**config.mk**
```make
export PLATFORM = ihp-sg13g2
export DESIGN_NAME = ifq_dispatch
export DESIGN_NICKNAME = d
export VERILOG_FILES = /design/src/rtl/ifq_pkg.sv /design/src/rtl/ifq_skid_buf.sv /design/src/rtl/ifq_dispatch.sv
export SDC_FILE = /design/constraint.sdc
export NUM_CORES = 1
export LEC_CHECK = 0
export BUFFER_PORTS_ARGS = -buffer_cell sg13g2_buf_2
export CORE_MARGIN = 20
export CORE_UTILIZATION = 59
export CTS_CLUSTER_DIAMETER = 120
export DETAILED_ROUTE_END_ITERATION = 8
export GPL_TIMING_DRIVEN = 0
export PLACE_DENSITY = 0.88
export REMOVE_ABC_BUFFERS = 1
export SYNTH_ARGS = -nofsm -noshare
export SYNTH_HDL_FRONTEND = slang
export SYNTH_HIERARCHICAL = 1
export SYNTH_SLANG_ARGS = --single-unit
```
**constraint.sdc**
```tcl
create_clock -name clk -period 2.9 [get_ports clk]
set_input_delay 0.435 -clock clk [delete_from_list [all_inputs] [get_ports clk]]
set_output_delay 0.435 -clock clk [all_outputs]
set_load 0.01 [all_outputs]
```
**src/rtl/ifq_pkg.sv**
```systemverilog
// ifq_pkg: definitions shared by the instruction fetch queue read side
// (ifq_dispatch, ifq_skid_buf) and the fetch-side controller.
//   ifq_state_t     : dispatch FSM state encoding
//   IFQ_DATA_W      : default instruction width
//   IFQ_PC_W        : default program counter width
//   IFQ_RESET_PC    : default PC of the first instruction after reset
//   IFQ_INST_BYTES  : PC step per delivered instruction
//   ifq_credit_ok   : pop-credit check for a 2-entry skid buffer
package ifq_pkg;

  localparam int          IFQ_DATA_W     = 32;
  localparam int          IFQ_PC_W       = 32;
  localparam logic [31:0] IFQ_RESET_PC   = 32'h0000_0000;
  localparam logic [31:0] IFQ_INST_BYTES = 32'd4;

  typedef enum logic [1:0] {
    ST_RST   = 2'd0,
    ST_RUN   = 2'd1,
    ST_FLUSH = 2'd2
  } ifq_state_t;

  // A pop may be issued when the entries already held plus the one in
  // flight leave a free slot, or when decode frees a slot this cycle.
  function automatic logic ifq_credit_ok(input logic [1:0] cnt,
                                         input logic       inflight,
                                         input logic       consume);
    logic [2:0] used;
    used = {1'b0, cnt} + {2'b00, inflight};
    return (used < 3'd2) | consume;
  endfunction

endpackage

```
**src/rtl/ifq_skid_buf.sv**
```systemverilog
// ifq_skid_buf: 2-entry FIFO-ordered register buffer holding popped
// instructions until decode accepts them.
//   clk, reset  : clock, asynchronous active-low reset
//   clear       : drop all entries (has priority over push/pop)
//   push        : write push_data at the tail
//   push_data   : data to write
//   pop         : advance the head (ignored when empty)
//   cnt         : number of valid entries (0..2)
//   head        : head entry data
//   head_valid  : cnt != 0
module ifq_skid_buf
  import ifq_pkg::*;
#(
  parameter int DATA_W = IFQ_DATA_W
) (
  input  logic              clk,
  input  logic              reset,
  input  logic              clear,
  input  logic              push,
  input  logic [DATA_W-1:0] push_data,
  input  logic              pop,
  output logic [1:0]        cnt,
  output logic [DATA_W-1:0] head,
  output logic              head_valid
);

  logic [DATA_W-1:0] entry0;
  logic [DATA_W-1:0] entry1;
  logic              do_pop;

  assign do_pop     = pop & (cnt != 2'd0);
  assign head       = entry0;
  assign head_valid = (cnt != 2'd0);

  // entry0 is always the head; a pop shifts entry1 down.
  always_ff @(posedge clk or negedge reset) begin
    if (!reset) begin
      cnt    <= 2'd0;
      entry0 <= '0;
      entry1 <= '0;
    end else if (clear) begin
      cnt <= 2'd0;
    end else begin
      case ({push, do_pop})
        2'b11: begin
          if (cnt == 2'd2) begin
            entry0 <= entry1;
            entry1 <= push_data;
          end else begin
            entry0 <= push_data;
          end
        end
        2'b10: begin
          // A push into a full buffer cannot happen under the credit rule.
          if (cnt == 2'd0) begin
            entry0 <= push_data;
            cnt    <= 2'd1;
          end else if (cnt == 2'd1) begin
            entry1 <= push_data;
            cnt    <= 2'd2;
          end
        end
        2'b01: begin
          entry0 <= entry1;
          cnt    <= cnt - 2'd1;
        end
        default: begin
        end
      endcase
    end
  end

endmodule

```
**src/rtl/ifq_dispatch.sv**
```systemverilog
// ifq_dispatch: read side of the instruction fetch queue. Pops the fetch
// FIFO under a 2-slot credit, buffers in ifq_skid_buf, and hands
// instructions with their PC to decode over valid/ready. A resolved branch
// drops everything queued, pulses fifo_clear and restarts at the target.
//   clk, reset     : clock, asynchronous active-low reset
//   fifo_dout      : FIFO read data, valid the cycle after rd_enable
//   fifo_empty     : FIFO has no entries
//   rd_enable      : FIFO pop request
//   fifo_clear     : one-cycle pulse emptying FIFO / restarting fetch
//   branch_valid   : taken branch / redirect from execute
//   branch_target  : redirect PC
//   inst, inst_pc  : head instruction and its PC
//   inst_valid     : inst/inst_pc valid
//   inst_ready     : decode accepts
//
// state    | meaning
// ---------+------------------------------------------------------------
// ST_RST   | first cycle after reset, no pops
// ST_RUN   | normal popping and delivery
// ST_FLUSH | one cycle absorbing the FIFO clear; no pops, nothing valid
module ifq_dispatch
  import ifq_pkg::*;
#(
  parameter int              DATA_W   = IFQ_DATA_W,
  parameter int              PC_W     = IFQ_PC_W,
  parameter logic [PC_W-1:0] RESET_PC = PC_W'(IFQ_RESET_PC)
) (
  input  logic              clk,
  input  logic              reset,
  input  logic [DATA_W-1:0] fifo_dout,
  input  logic              fifo_empty,
  output logic              rd_enable,
  output logic              fifo_clear,
  input  logic              branch_valid,
  input  logic [PC_W-1:0]   branch_target,
  output logic [DATA_W-1:0] inst,
  output logic [PC_W-1:0]   inst_pc,
  output logic              inst_valid,
  input  logic              inst_ready
);

  localparam logic [PC_W-1:0] PC_STEP = PC_W'(IFQ_INST_BYTES);

  ifq_state_t state;
  logic       inflight;
  logic [1:0] cnt;
  logic       head_valid;
  logic       consume;
  logic       redirect;
  logic       running;

  assign running  = (state == ST_RUN);
  assign redirect = branch_valid & (running | (state == ST_FLUSH));
  assign consume  = inst_valid & inst_ready;

  // Redirect must reach the FIFO in the same cycle so it stops producing
  // stale data before the next edge.
  assign fifo_clear = redirect;
  assign rd_enable  = running & ~fifo_empty & ~branch_valid &
                      ifq_credit_ok(cnt, inflight, consume);

  // The buffer is already empty outside RUN; gating keeps that explicit.
  assign inst_valid = head_valid & running;

  ifq_skid_buf #(
    .DATA_W (DATA_W)
  ) u_skid (
    .clk        (clk),
    .reset      (reset),
    .clear      (redirect),
    .push       (inflight),
    .push_data  (fifo_dout),
    .pop        (consume),
    .cnt        (cnt),
    .head       (inst),
    .head_valid (head_valid)
  );

  always_ff @(posedge clk or negedge reset) begin
    if (!reset) begin
      state    <= ST_RST;
      inflight <= 1'b0;
      inst_pc  <= RESET_PC;
    end else begin
      // rd_enable is already 0 on a redirect, so in-flight data dies here.
      inflight <= rd_enable;
      case (state)
        ST_RST: begin
          state <= ST_RUN;
        end
        ST_RUN, ST_FLUSH: begin
          if (branch_valid) begin
            // Branch wins over a coincident consume: no PC step.
            state   <= ST_FLUSH;
            inst_pc <= branch_target;
          end else begin
            state <= ST_RUN;
            if (consume) begin
              inst_pc <= inst_pc + PC_STEP;
            end
          end
        end
        default: begin
          state <= ST_RST;
        end
      endcase
    end
  end

endmodule

```
# Word level (Yosys, flattened, before mapping)
# Cells that the tools add are included.
[word_totals]
regBits = 101
word_cells = 61
[classes]
add_sub_neg = 3
order_cmp = 1
eq_ne = 12
n_mux = 15
n_bitwise = 12
reduce_logical = 12
[ops]
columns = ["operator", "count"]
rows = [
  ["2-to-1 mux 32 bit", 7],
  ["one-hot mux 32 bit (3 select lines)", 1],
  ["one-hot mux 32 bit (2 select lines)", 1],
  ["adder 32 x 3 -> 32 bit (second input constant)", 1],
  ["equality test 2 bit (second input constant)", 4],
  ["2-to-1 mux 2 bit", 4],
  ["one-hot mux 2 bit (2 select lines)", 2],
  ["AND 1 bit", 7],
  ["equality test 2 x 1 -> 1 bit (second input constant)", 3],
  ["!= test 2 x 1 -> 1 bit (second input constant)", 3],
  ["nonzero test 2 bit", 3],
  ["nonzero test 3 bit", 2],
  ["AND reduction 5 bit", 1],
  ["logical NOT 2 bit", 2],
  ["!= test 4 x 2 -> 1 bit (second input constant)", 1],
  ["AND reduction 2 bit", 2],
  ["adder 2 x 1 -> 3 bit", 1],
  ["< comparator 3 x 2 -> 1 bit (second input constant)", 1],
  ["inverter 1 bit", 3],
  ["AND reduction 3 bit", 1],
  ["!= test 2 bit (second input constant)", 1],
  ["bitwise OR 1 bit", 2],
  ["OR reduction 2 bit", 1],
  ["subtractor 2 x 1 -> 2 bit (second input constant)", 1],
]

# Logic depth before layout (Yosys ltp)
# Gate-level depths: netlist of the first run.
[logic_depth]
ltp_word = 7
depth_mapped = 10
mapped_depth_nobuf = 7

# By module
# Netlist of the first run, hierarchy kept.
[modules_own_cells]
columns = ["module", "n_inst", "cells_each", "area_per_inst_um2", "seq_area_each_um2"]
rows = [
  ["ifq_skid_buf", 1, 195, 5513.9, 3233.3],
  ["ifq_dispatch", 1, 267, 4024.0, 1714.6],
]

# Worst setup path before layout of the first run
# OpenSTA, ideal clock, no wires.
[synth_timing]
path_kind = "input-to-reg"
startpoint = "in inst_ready"
endpoint = "reg u_skid.entry0[0], in the netlist u_skid/head[0]"
t_arrival_ps = 1345
t_required_ps = 2778
slack_ps = 1434
path_stages = 9
n_path_buf = 3
path_cell_list = "and2_1 > and2_1 > buf_2 > nand2b_1 > a22oi_1 > buf_4 > buf_8 > mux2_1 > mux2_1"
[synth_between]
elab_chain_cells = 5
[synth_rtl]
columns = ["element", "line", "text"]
rows = [
  ["start, declared", "ifq_dispatch.sv:39", "input logic inst_ready"],
  ["AND 1 bit *", "ifq_dispatch.sv:54", "assign consume = inst_valid & inst_ready;"],
  ["named net consume", "ifq_dispatch.sv:48", "logic consume;"],
  ["AND 1 bit *", "ifq_skid_buf.sv:31", "assign do_pop = pop & (cnt != 2'd0);"],
  ["equality test 2 bit / equality test 2 x 1 -> 1 bit (equally long branches)", "ifq_skid_buf.sv:44", "case ({push, do_pop})"],
  ["!= test 2 x 1 -> 1 bit (no line) / nonzero test 3 bit (equally long branches)", "-", ""],
  ["AND reduction 3 bit (no line)", "-", ""],
  ["end signal, assigned", "ifq_skid_buf.sv:47", "entry0 <= entry1;"],
  ["end signal, assigned", "ifq_skid_buf.sv:50", "entry0 <= push_data;"],
  ["end signal, assigned", "ifq_skid_buf.sv:56", "entry0 <= push_data;"],
  ["end, declared", "ifq_skid_buf.sv:27", "logic [DATA_W-1:0] entry0;"],
]
# The timed path passes the listed nets; every way through them passes the cells marked *.
# A chain may end at the register's enable or synchronous reset.

# Worst setup path after layout of the first run
[layout_timing]
startpoint = "reg u_skid.cnt[0]"
endpoint = "reg u_skid.entry0[24], in the netlist u_skid/head[24]"
[layout_between]
elab_chain_cells = 7
[layout_rtl]
columns = ["element", "line", "text"]
rows = [
  ["start, declared", "ifq_skid_buf.sv:22", "output logic [1:0] cnt,"],
  ["start signal, assigned", "ifq_skid_buf.sv:65", "cnt <= cnt - 2'd1;"],
  ["nonzero test 2 bit *", "ifq_skid_buf.sv:33", "assign head_valid = (cnt != 2'd0);"],
  ["named net head_valid", "ifq_dispatch.sv:47", "logic head_valid;"],
  ["AND 1 bit", "ifq_dispatch.sv:63", "assign inst_valid = head_valid & running;"],
  ["AND 1 bit", "ifq_dispatch.sv:54", ""],
  ["AND 1 bit *", "ifq_skid_buf.sv:31", ""],
  ["equality test 2 bit / equality test 2 x 1 -> 1 bit (equally long branches)", "ifq_skid_buf.sv:44", ""],
  ["!= test 2 x 1 -> 1 bit (no line) / nonzero test 3 bit (equally long branches)", "-", ""],
  ["AND reduction 3 bit (no line)", "-", ""],
]
# Marks and branches as above.

==> results of run 1 <==
-- kinds of logic (layout without fill, tap and decap cells) --
logic type | Yosys count | in the layout | share of synthesized area, %
AOI/OAI and AO/OA | 87 | 87 | 9.30
buffers and inverters | 47 | 240 | 6.77
DFF | 101 | 101 | 51.9
and+or+nand+nor | 125 | 125 | 12.7
xor gates and xnor gates | 1 | 1 | 0.152
muxes | 101 | 101 | 19.2
-- cells in the mapped netlist, drive strengths merged --
| library cell | instances | area (um^2) |
|---|---|---|
| a21o | 7 | 88.9 |
| a21oi | 26 | 236 |
| a221oi | 10 | 145 |
| a22oi | 10 | 108 |
| and2 | 6 | 54.4 |
| and3 | 7 | 88.9 |
| and4 | 6 | 87.1 |
| buf | 31 | 555 |
| dfrbpq | 101 | 4950 |
| inv | 16 | 90.7 |
| mux2 | 101 | 1830 |
| nand2 | 12 | 87.1 |
| nand2b | 13 | 123 |
| nand3 | 10 | 90.7 |
| nand3b | 2 | 25.4 |
| nand4 | 9 | 98.0 |
| nor2 | 28 | 203 |
| nor2b | 6 | 54.4 |
| nor3 | 10 | 98.0 |
| nor4 | 7 | 98.0 |
| o21ai | 34 | 308 |
| or2 | 6 | 59.9 |
| or3 | 2 | 25.4 |
| or4 | 1 | 16.3 |
| xor2 | 1 | 14.5 |
-- path summary, 6_finish.rpt --
| check | from | end | slack [ps] | cells after the start |
|---|---|---|---|---|
| min in group asynchronous | reset | inst_pc[3] | 570 | 3 |
| hold reg to reg | inst_pc[12] | inst_pc[12] | 310 | 2 |
| setup / recovery | u_skid/cnt[0] | u_skid/head[24] | 540 | 13 |
| max in group asynchronous | reset | inst_pc[4] | 1760 | 5 |
| setup reg to reg | u_skid/cnt[0] | u_skid/head[24] | 540 | 13 |
| hold / removal | fifo_empty | inflight | 270 | 2 |
-- flip-flops by register name (all words and copies together) (netlist names) --
| register | flops |
|---|---|
| inflight | 1 |
| inst_pc | 32 |
| state | 2 |
| u_skid/cnt | 2 |
| u_skid/entry1 | 32 |
| u_skid/head | 32 |
-- layout make-up --
cell class              count  area [um^2]
multi-input cells         314         3940
flip-flops and latches    101         4950
inverters                  16         90.7
clock buffers              17          392
fillers                   659         4230
clock inverters            11         59.9
repair buffers            196         1670
-- critical path: cells and delay by family, from the launching register on --
family,cells,cell delay (ps)
AOI/OAI and AO/OA,1,90
muxes,2,350
DFF,1,180
buffers and inverters,6,1160
and+or+nand+nor,4,460
-- metal layers --
metal | up-vias | track usage (%)
Metal4 | 2 | 0.112
Metal5 | - | 0
Metal1 | 2139 | -
Metal3 | 139 | 15.0
Metal2 | 1958 | 23.7
-- stage by stage --
stage,std cells,setup slack (ps),total power (uW),instance area (um^2)
global route,655,328,5720,11100
detailed placement,627,206,4710,10700
CTS,655,532,5490,11100
global placement,566,-361,4610,10200
floorplan,431,522,3980,8980
finish,655,536,5460,11100
-- power by group through the flow --
stage	clock network, uW	logic [uW]	registers (uW)
finish	772	1640	3050
global route	840	1780	3100
CTS	788	1650	3050
detailed placement	0	1640	3070
global placement	0	1580	3040
floorplan	0	914	3070
==> results.txt, run 1 <==
status -> finished with violations
failing checks -> max-fanout violations
Net Switching -> 1440 uW
wire length on Metal4 -> 765 um
clock skew -> 3.71 ps
CP Capture Type -> flop
Vias -> 4238
Mapped Cells -> 462
Synth Register Bits -> 101
VDD IR max -> 4.72 mV
mapped cell area -> 9540 um^2
Worst-Margin Slew -> 439 ps
Remaining Overflow, GRT -> 0
internal power -> 4020 uW
fmax -> 423 MHz
cts repair resizes -> 0
gr usage total -> 9.45%
antenna violations before repair -> 0
element type at the critical path start -> flop
switch share -> 26.4%
CTS tree -> built
Crit path required time -> 3120 ps
logic gate share of total power -> 30.0%
FP Rows -> 32
Leakage -> 0.344 uW
vias per inst -> 6.47
Seq pwr share -> 55.8%
commonest non-fill, non-tap cell in the layout -> buf_2
Fin. Hold Viols -> 0
drt drc -> 0
total routed wirelength -> 20000 um
Tcrit/Tclk final -> 81.5%
cell repeated most along the worst path -> buf_1
Worst path max stage delay -> 290 ps
Die Width -> 167 um
Detailed Route Iter0 Violations -> 288
Metal3 Wirelength -> 9000 um
final slew viol count -> 0
CTS Buf Count -> 17
CTS Root Buffer Type -> buf_4
Reg clk slew, reported paths -> 40 ps
Slew headroom -> 82.5%
max-fanout violation count -> 1
wire length on Metal2 -> 10200 um
CTS HTree Levels -> 4
Clock Latency Late Sink -> 330 ps
TritonCTS Sinks -> 101
Seq/Total Area, Yosys -> 51.9%
first-pass GRT wire length -> 30500 um
crit-path max FO -> 8
Clock Tree Buf Depth -> 2
Setup Fix Bufs, Post-CTS -> 0
Critical Path AT -> 2580 ps
largest net degree at the start of global routing -> 17
class of the worst hold path -> input port to flop
Yosys cell types -> 34
fin crit period -> 2360 ps
pwr/cell area -> 492 nW/um^2
Ys Warns -> 4
Post-Route Utilization -> 72.4%
share of cells above drive strength 1 -> 24.7%
Clock Power Share -> 14.2%
HPWL after DPL -> 15800 um
Max Cap Viol -> 0
CP max stage cell -> buf_1
most frequent cells in the layout -> buf_2 (135), mux2_1 (101), dfrbpq_1 (101)
Die Span Y -> 167 um
# nets final -> 715
n_diodes -> 0
synthesis-to-finish area growth -> 16.4%
die area -> 27900 um^2
Setup TNS Final -> 0 ps
max layer used -> Metal5
GP Congestion -> 0.573
worst path cell trace -> buf_1, or2_2, and2_1, and2_1, buf_1, buf_1, nand2b_1, a22oi_1, buf_1, buf_1, buf_1, mux2_1, mux2_1
initial core utilization -> 62.2%
CORE AREA -> 15300 um^2
Top Ports -> 136
Final Setup Violations -> 0
Worst Hold Slack -> 267 ps
vias in the first global route -> 4319
CP Class -> flop to flop
Mean Syn Cell Area -> 20.6 um^2
Pre-antenna DRT Iters -> 5
RSZ-0062 raised after global routing -> no
PortBufs -> 135
wire per inst -> 30.5 um
Routed Antenna Nets -> 0
Tapcell Cnt -> 0
Hold Buf Count CTS -> 0
No activity file was read; power rests on OpenSTA's default activity.
==> run 2, diff against run 1 <==
--- a/config.mk
+++ b/config.mk
@@ -7,11 +7,11 @@
 export LEC_CHECK = 0
 export BUFFER_PORTS_ARGS = -buffer_cell sg13g2_buf_2
 export CORE_MARGIN = 20
-export CORE_UTILIZATION = 59
+export CORE_UTILIZATION = 49
 export CTS_CLUSTER_DIAMETER = 120
 export DETAILED_ROUTE_END_ITERATION = 8
 export GPL_TIMING_DRIVEN = 0
-export PLACE_DENSITY = 0.88
+export PLACE_DENSITY = 0.78
 export REMOVE_ABC_BUFFERS = 1
 export SYNTH_ARGS = -nofsm -noshare
 export SYNTH_HDL_FRONTEND = slang
==> constraint.sdc (replaced) <==
create_clock -name clk -period 2.09 [get_ports clk]
set_input_delay 0.3135 -clock clk [delete_from_list [all_inputs] [get_ports clk]]
set_output_delay 0.3135 -clock clk [all_outputs]
set_load 0.01 [all_outputs]
==> run 2 against run 1 <==
Net effect: the run still ends with max-fanout violations unresolved; clock power grew 130%; maximum frequency grew 23%; worst hold slack lost 110 ps; setup slack lost 370 ps; clock skew grew 0.77 ps; cell area grew 3.7%; cell count shrank 0.31%.
==> results.txt, run 2 (same netlist as run 1, synthesis figures left out) <==
Fin. Hold Viols -> 0 (unchanged)
Setup TNS Final -> 0 ps (unchanged)
Clock Latency Late Sink -> 290 ps (was 330 ps)
Reg area -> 4950 um^2 (unchanged)
antenna violations before repair -> 0 (unchanged)
most frequent cells in the layout -> buf_2 (145), mux2_1 (101), dfrbpq_1 (101) (was buf_2 (135), mux2_1 (101), dfrbpq_1 (101))
die area -> 32200 um^2 (was 27900 um^2)
Crit path required time -> 2270 ps (was 3120 ps)
RSZ-0062 raised after global routing -> no (unchanged)
PortBufs -> 135 (unchanged)
n_diodes -> 0 (unchanged)
CTS tree -> built (unchanged)
# nets final -> 713 (was 715)
max-fanout violation count -> 1 (unchanged)
Reg clk slew, reported paths -> 30 ps (was 40 ps)
Critical Path AT -> 2110 ps (was 2580 ps)
Top Ports -> 136 (unchanged)
crit-path max FO -> 8 (unchanged)
wire per inst -> 31.5 um (was 30.5 um)
Leakage -> 0.552 uW (was 0.344 uW)
Remaining Overflow, GRT -> 0 (unchanged)
final slew viol count -> 0 (unchanged)
Tcrit/Tclk final -> 92.2% (was 81.5%)
CORE AREA -> 18900 um^2 (was 15300 um^2)
CP Capture Type -> flop (unchanged)
commonest non-fill, non-tap cell in the layout -> buf_2 (unchanged)
Vias -> 4162 (was 4238)
pwr/cell area -> 722 nW/um^2 (was 492 nW/um^2)
Slew headroom -> 84.3% (was 82.5%)
failing checks -> max-fanout violations (unchanged)
Pre-antenna DRT Iters -> 4 (was 5)
Final Setup Violations -> 0 (unchanged)
total routed wirelength -> 20600 um (was 20000 um)
largest net degree at the start of global routing -> 17 (unchanged)
worst slack, placed -> -571 ps (was 206 ps)
synthesis-to-finish area growth -> 20.7% (was 16.4%)
CTS HTree Levels -> 4 (unchanged)
TritonCTS Sinks -> 101 (unchanged)
fmax -> 519 MHz (was 423 MHz)
Routed Antenna Nets -> 0 (unchanged)
Tapcell Cnt -> 0 (unchanged)
HPWL after DPL -> 16400 um (was 15800 um)
CTS Buf Count -> 17 (unchanged)
Die Width -> 180 um (was 167 um)
fillers -> 941 (was 659)
vias in the first global route -> 4492 (was 4319)
GP Congestion -> 0.575 (was 0.573)
fin crit period -> 1930 ps (was 2360 ps)
Detailed Route Iter0 Violations -> 229 (was 288)
multi-input logic area -> 3950 um^2 (was 3940 um^2)
CTS Root Buffer Type -> buf_8 (was buf_4)
Hold Buf Count CTS -> 0 (unchanged)
hold path cells -> 2 (unchanged)
element type at the critical path start -> flop (unchanged)
gr usage total -> 8.75% (was 9.45%)
drt drc -> 0 (unchanged)
share of cells above drive strength 1 -> 27.4% (was 24.7%)
class of the worst hold path -> input port to flop (unchanged)
Max Cap Viol -> 0 (unchanged)
FF-to-FF path depth -> 10 (was 13)
Clock Tree Buf Depth -> 2 (unchanged)
initial core utilization -> 50.4% (was 62.2%)
Worst-Margin Slew -> 393 ps (was 439 ps)
Worst Hold Slack -> 156 ps (was 267 ps)
Die Span Y -> 180 um (was 167 um)
setup ws final -> 163 ps (was 536 ps)
first-pass GRT wire length -> 31900 um (was 30500 um)
FP Rows -> 36 (was 32)
vias per inst -> 6.37 (was 6.47)
CP Class -> flop to flop (unchanged)
VDD IR max -> 9.01 mV (was 4.72 mV)
status -> finished with violations (unchanged)
clock skew -> 4.49 ps (was 3.71 ps)
Post-Route Utilization -> 60.8% (was 72.4%)
==> run 2: cell types whose count changed in the layout (fill, tap and decap cells not counted) <==
| cell | delta |
|---|---|
| buf_2 | +10 |
| nand2_1 | -1 |
| buf_8 | -15 |
| buf_1 | -18 |
| buf_16 | +16 |
| nand2_2 | +1 |
| buf_4 | +5 |
==> run 2: cell type report <==
| cell class | count | area share, % |
|---|---|---|
| Clock inverter | 11 | 0.520 |
| Multi-Input combinational cell | 314 | 34.3 |
| Clock buffer | 17 | 6.51 |
| Sequential cell | 101 | 43.0 |
| Timing Repair Buffer | 194 | 14.9 |
| Inverter | 16 | 0.788 |
==> run 2: power breakdown <==
part / switching, uW / internal (uW)
combinational: 1120 / 1220
clock: 581 / 1160
sequential: 434 / 3800
==> run 2: repair_timing <==
| action | 4_1_cts | 5_1_grt |
|---|---|---|
| resized for setup | 17 | 6 |
| setup buffers | 1 | 0 |
| setup endpoints to repair | 68 | 58 |
==> run 2: critical path, cell delays in order, from the launching register on <==
cell and delay [ps]:
dfrbpq_1 220, xor2_1 170, nand2_2 110, buf_2 160
inv_2 50, buf_1 190, nand2b_2 140, buf_1 190
buf_4 200, buf_2 170, mux2_1 190
==> run 2: final timing paths <==
path	start	endpoint	slack, ps
min in group asynchronous	reset	inst_pc[22]	360
max	state[0]	u_skid/head[25]	160
min	fifo_empty	inflight	160
max in group asynchronous	reset	u_skid/head[9]	1000
max reg2reg	state[0]	u_skid/head[25]	160
min reg2reg	inst_pc[4]	inst_pc[4]	310
==> run 2: per-stage QoR <==
stage                     cells  area [um^2]  power (uW)
after global routing        653        11500        8700
after CTS                   655        11500        8350
after floorplan             431         8980        5530
after detailed placement    626        10600        6560
after global placement      566        10200        6440
final                       653        11500        8310
==> run 2: layer usage <==
metal	up-vias	track usage, %	wire [um]
Metal4	0	0.0995	610
Metal1	2129	-	-
Metal5	-	0	0
Metal2	1947	21.8	10600
Metal3	86	13.9	9340
==> run 3, diff against run 2 <==
--- a/config.mk
+++ b/config.mk
@@ -11,6 +11,7 @@
 export CTS_CLUSTER_DIAMETER = 120
 export DETAILED_ROUTE_END_ITERATION = 8
 export GPL_TIMING_DRIVEN = 0
+export HOLD_SLACK_MARGIN = 0.02
 export PLACE_DENSITY = 0.78
 export REMOVE_ABC_BUFFERS = 1
 export SYNTH_ARGS = -nofsm -noshare
==> constraint.sdc (replaced) <==
create_clock -name clk -period 2.09 [get_ports clk]
set_input_delay 0.418 -clock clk [delete_from_list [all_inputs] [get_ports clk]]
set_output_delay 0.418 -clock clk [all_outputs]
set_load 0.01 [all_outputs]
==> run 3 against run 2 <==
Net effect: the flow still finishes with violations (max-fanout violations); sequential cell count stayed put; routed wire length about the same; worst hold slack better by 100 ps; global-route usage about the same; maximum frequency fell by 2.3%; cell area barely moved; critical path depth up 2; sequential power is essentially flat; sequential share of layout area about the same; largest cell class unchanged; largest power group unchanged.
==> results.txt, run 3 (same netlist as run 1, synthesis figures left out) <==
Max Cap Viol -> 0 (unchanged)
vias in the first global route -> 4480 (was 4492)
vias per inst -> 6.40 (was 6.37)
element type at the critical path start -> input port (was flop)
placed cell count -> 626 (unchanged)
worst slack, placed -> -676 ps (was -571 ps)
VDD IR max -> 9.05 mV (was 9.01 mV)
antenna violations before repair -> 0 (unchanged)
Critical Path AT -> 2150 ps (was 2110 ps)
class of the worst hold path -> input port to flop (unchanged)
CTS Buf Count -> 17 (unchanged)
Crit path required time -> 2270 ps (about the same)
synthesis-to-finish area growth -> 20.7% (about the same)
max-fanout violation count -> 1 (unchanged)
HPWL after DPL -> 16400 um (unchanged)
Worst Hold Slack -> 260 ps (was 156 ps)
total routed wirelength -> 20600 um (about the same)
n_diodes -> 0 (unchanged)
failing checks -> max-fanout violations (unchanged)
CP Capture Type -> flop (unchanged)
wire length on Metal4 -> 565 um (was 610 um)
most frequent cells in the layout -> buf_2 (145), mux2_1 (101), dfrbpq_1 (101) (unchanged)
initial core utilization -> 50.4% (unchanged)
Worst-Margin Slew -> 398 ps (was 393 ps)
Leakage -> 0.552 uW (about the same)
CTS Root Buffer Type -> buf_8 (unchanged)
Clock Tree Buf Depth -> 2 (unchanged)
Worst path max stage delay -> 200 ps (was 220 ps)
final slew viol count -> 0 (unchanged)
GP Congestion -> 0.575 (unchanged)
die area -> 32200 um^2 (unchanged)
commonest non-fill, non-tap cell in the layout -> buf_2 (unchanged)
CORE AREA -> 18900 um^2 (unchanged)
Clock Latency Late Sink -> 290 ps (about the same)
RSZ-0062 raised after global routing -> no (unchanged)
fin crit period -> 1970 ps (was 1930 ps)
Hold Crit Start -> fifo_empty (unchanged)
# nets final -> 713 (unchanged)
status -> finished with violations (unchanged)
Die Width -> 180 um (unchanged)
Routed Antenna Nets -> 0 (unchanged)
CTS tree -> built (unchanged)
Metal3 Wirelength -> 9370 um (was 9340 um)
Critical R2R Launch -> u_skid/cnt[0] (was state[0])
worst path cell trace -> buf_2, buf_1, buf_2, nand2_2, buf_2, inv_2, buf_2, nand2b_2, buf_1, buf_4, buf_2, mux2_1 (was xor2_1, nand2_2, buf_2, inv_2, buf_1, nand2b_2, buf_1, buf_4, buf_2, mux2_1)
pwr/cell area -> 722 nW/um^2 (about the same)
Die Span Y -> 180 um (unchanged)
Fin. Hold Viols -> 0 (unchanged)
total power -> 8310 uW (about the same)
Final Setup Violations -> 0 (unchanged)
clock skew -> 4.49 ps (about the same)
Pre-antenna DRT Iters -> 4 (unchanged)
Top Ports -> 136 (unchanged)
Tapcell Cnt -> 0 (unchanged)
CTS HTree Levels -> 4 (unchanged)
share of cells above drive strength 1 -> 27.6% (was 27.4%)
drt drc -> 0 (unchanged)
cell repeated most along the worst path -> buf_2
Detailed Route Iter0 Violations -> 215 (was 229)
setup ws final -> 118 ps (was 163 ps)
wire length on Metal2 -> 10700 um (was 10600 um)
CP max stage cell -> buf_4 (was dfrbpq_1)
Tcrit/Tclk final -> 94.4% (was 92.2%)
wire per inst -> 31.5 um (about the same)
Vias -> 4179 (was 4162)
Reg clk slew, reported paths -> 30 ps (about the same)
crit-path max FO -> 8 (unchanged)
Remaining Overflow, GRT -> 0 (unchanged)
fmax -> 507 MHz (was 519 MHz)
first-pass GRT wire length -> 31900 um (about the same)
CP Class -> input port to flop (was flop to flop)
final std cells w/o fill -> 653 (unchanged)
FP Rows -> 36 (unchanged)
Slew headroom -> 84.1% (was 84.3%)
gr usage total -> 8.74% (was 8.75%)
largest net degree at the start of global routing -> 17 (unchanged)
TritonCTS Sinks -> 101 (unchanged)
CP startpoint -> branch_valid (was state[0])
PortBufs -> 135 (unchanged)
[run 3: path summary, 6_finish.rpt]
path | to | slack, ps | depth (start not counted)
setup / recovery | u_skid/head[25] | 120 | 12
hold / removal | inflight | 260 | 2
setup reg to reg | u_skid/head[7] | 200 | 11
hold reg to reg | inst_pc[4] | 310 | 2
max in group asynchronous | u_skid/head[9] | 900 | 5
min in group asynchronous | inst_pc[22] | 470 | 2
[run 3: critical path: cells and delay by family]
kind | cells | cell delay, ps
simple gates | 2 | 220
mux | 1 | 190
buf+inv | 9 | 1300
[run 3: report_power, final]
group	switching, uW	internal (uW)	total (uW)
Sequential	432	3800	4230
Combinational	1120	1220	2340
Clock	581	1160	1740
Total	2130	6180	8310
[run 3: final cells by class]
class / instances / area, um^2
fillers: 943 / 7430
clock inverters: 11 / 59.9
clock buffers: 17 / 749
multi-input cells: 314 / 3950
repair buffers: 194 / 1710
flip-flops and latches: 101 / 4950
inverters: 16 / 90.7
[run 3: routing by layer]
layer	track usage, %	share of wire, %	vias up
Metal4	0.0995	2.7	0
Metal2	21.9	52	1965
Metal1	-	-	2127
Metal3	13.9	46	87
Metal5	0	0	-
[run 3: per-stage QoR]
step	TNS, ps	instance area [um^2]	util, %
6_report	0	11500	60.8
5_1_grt	0	11500	60.8
4_1_cts	0	11500	60.8
3_5_place_dp	-34060	10600	56.2
3_3_place_gp	-79910	10200	53.9
2_1_floorplan	-16560	8980	-
[run 3: timing repair]
action                                  4_1_cts  5_1_grt
hold buffers                                  0        0
gates resized for setup                      19        5
setup buffers                                 1        0
endpoints found under the setup margin       71       48
hold endpoints to repair                      0        0
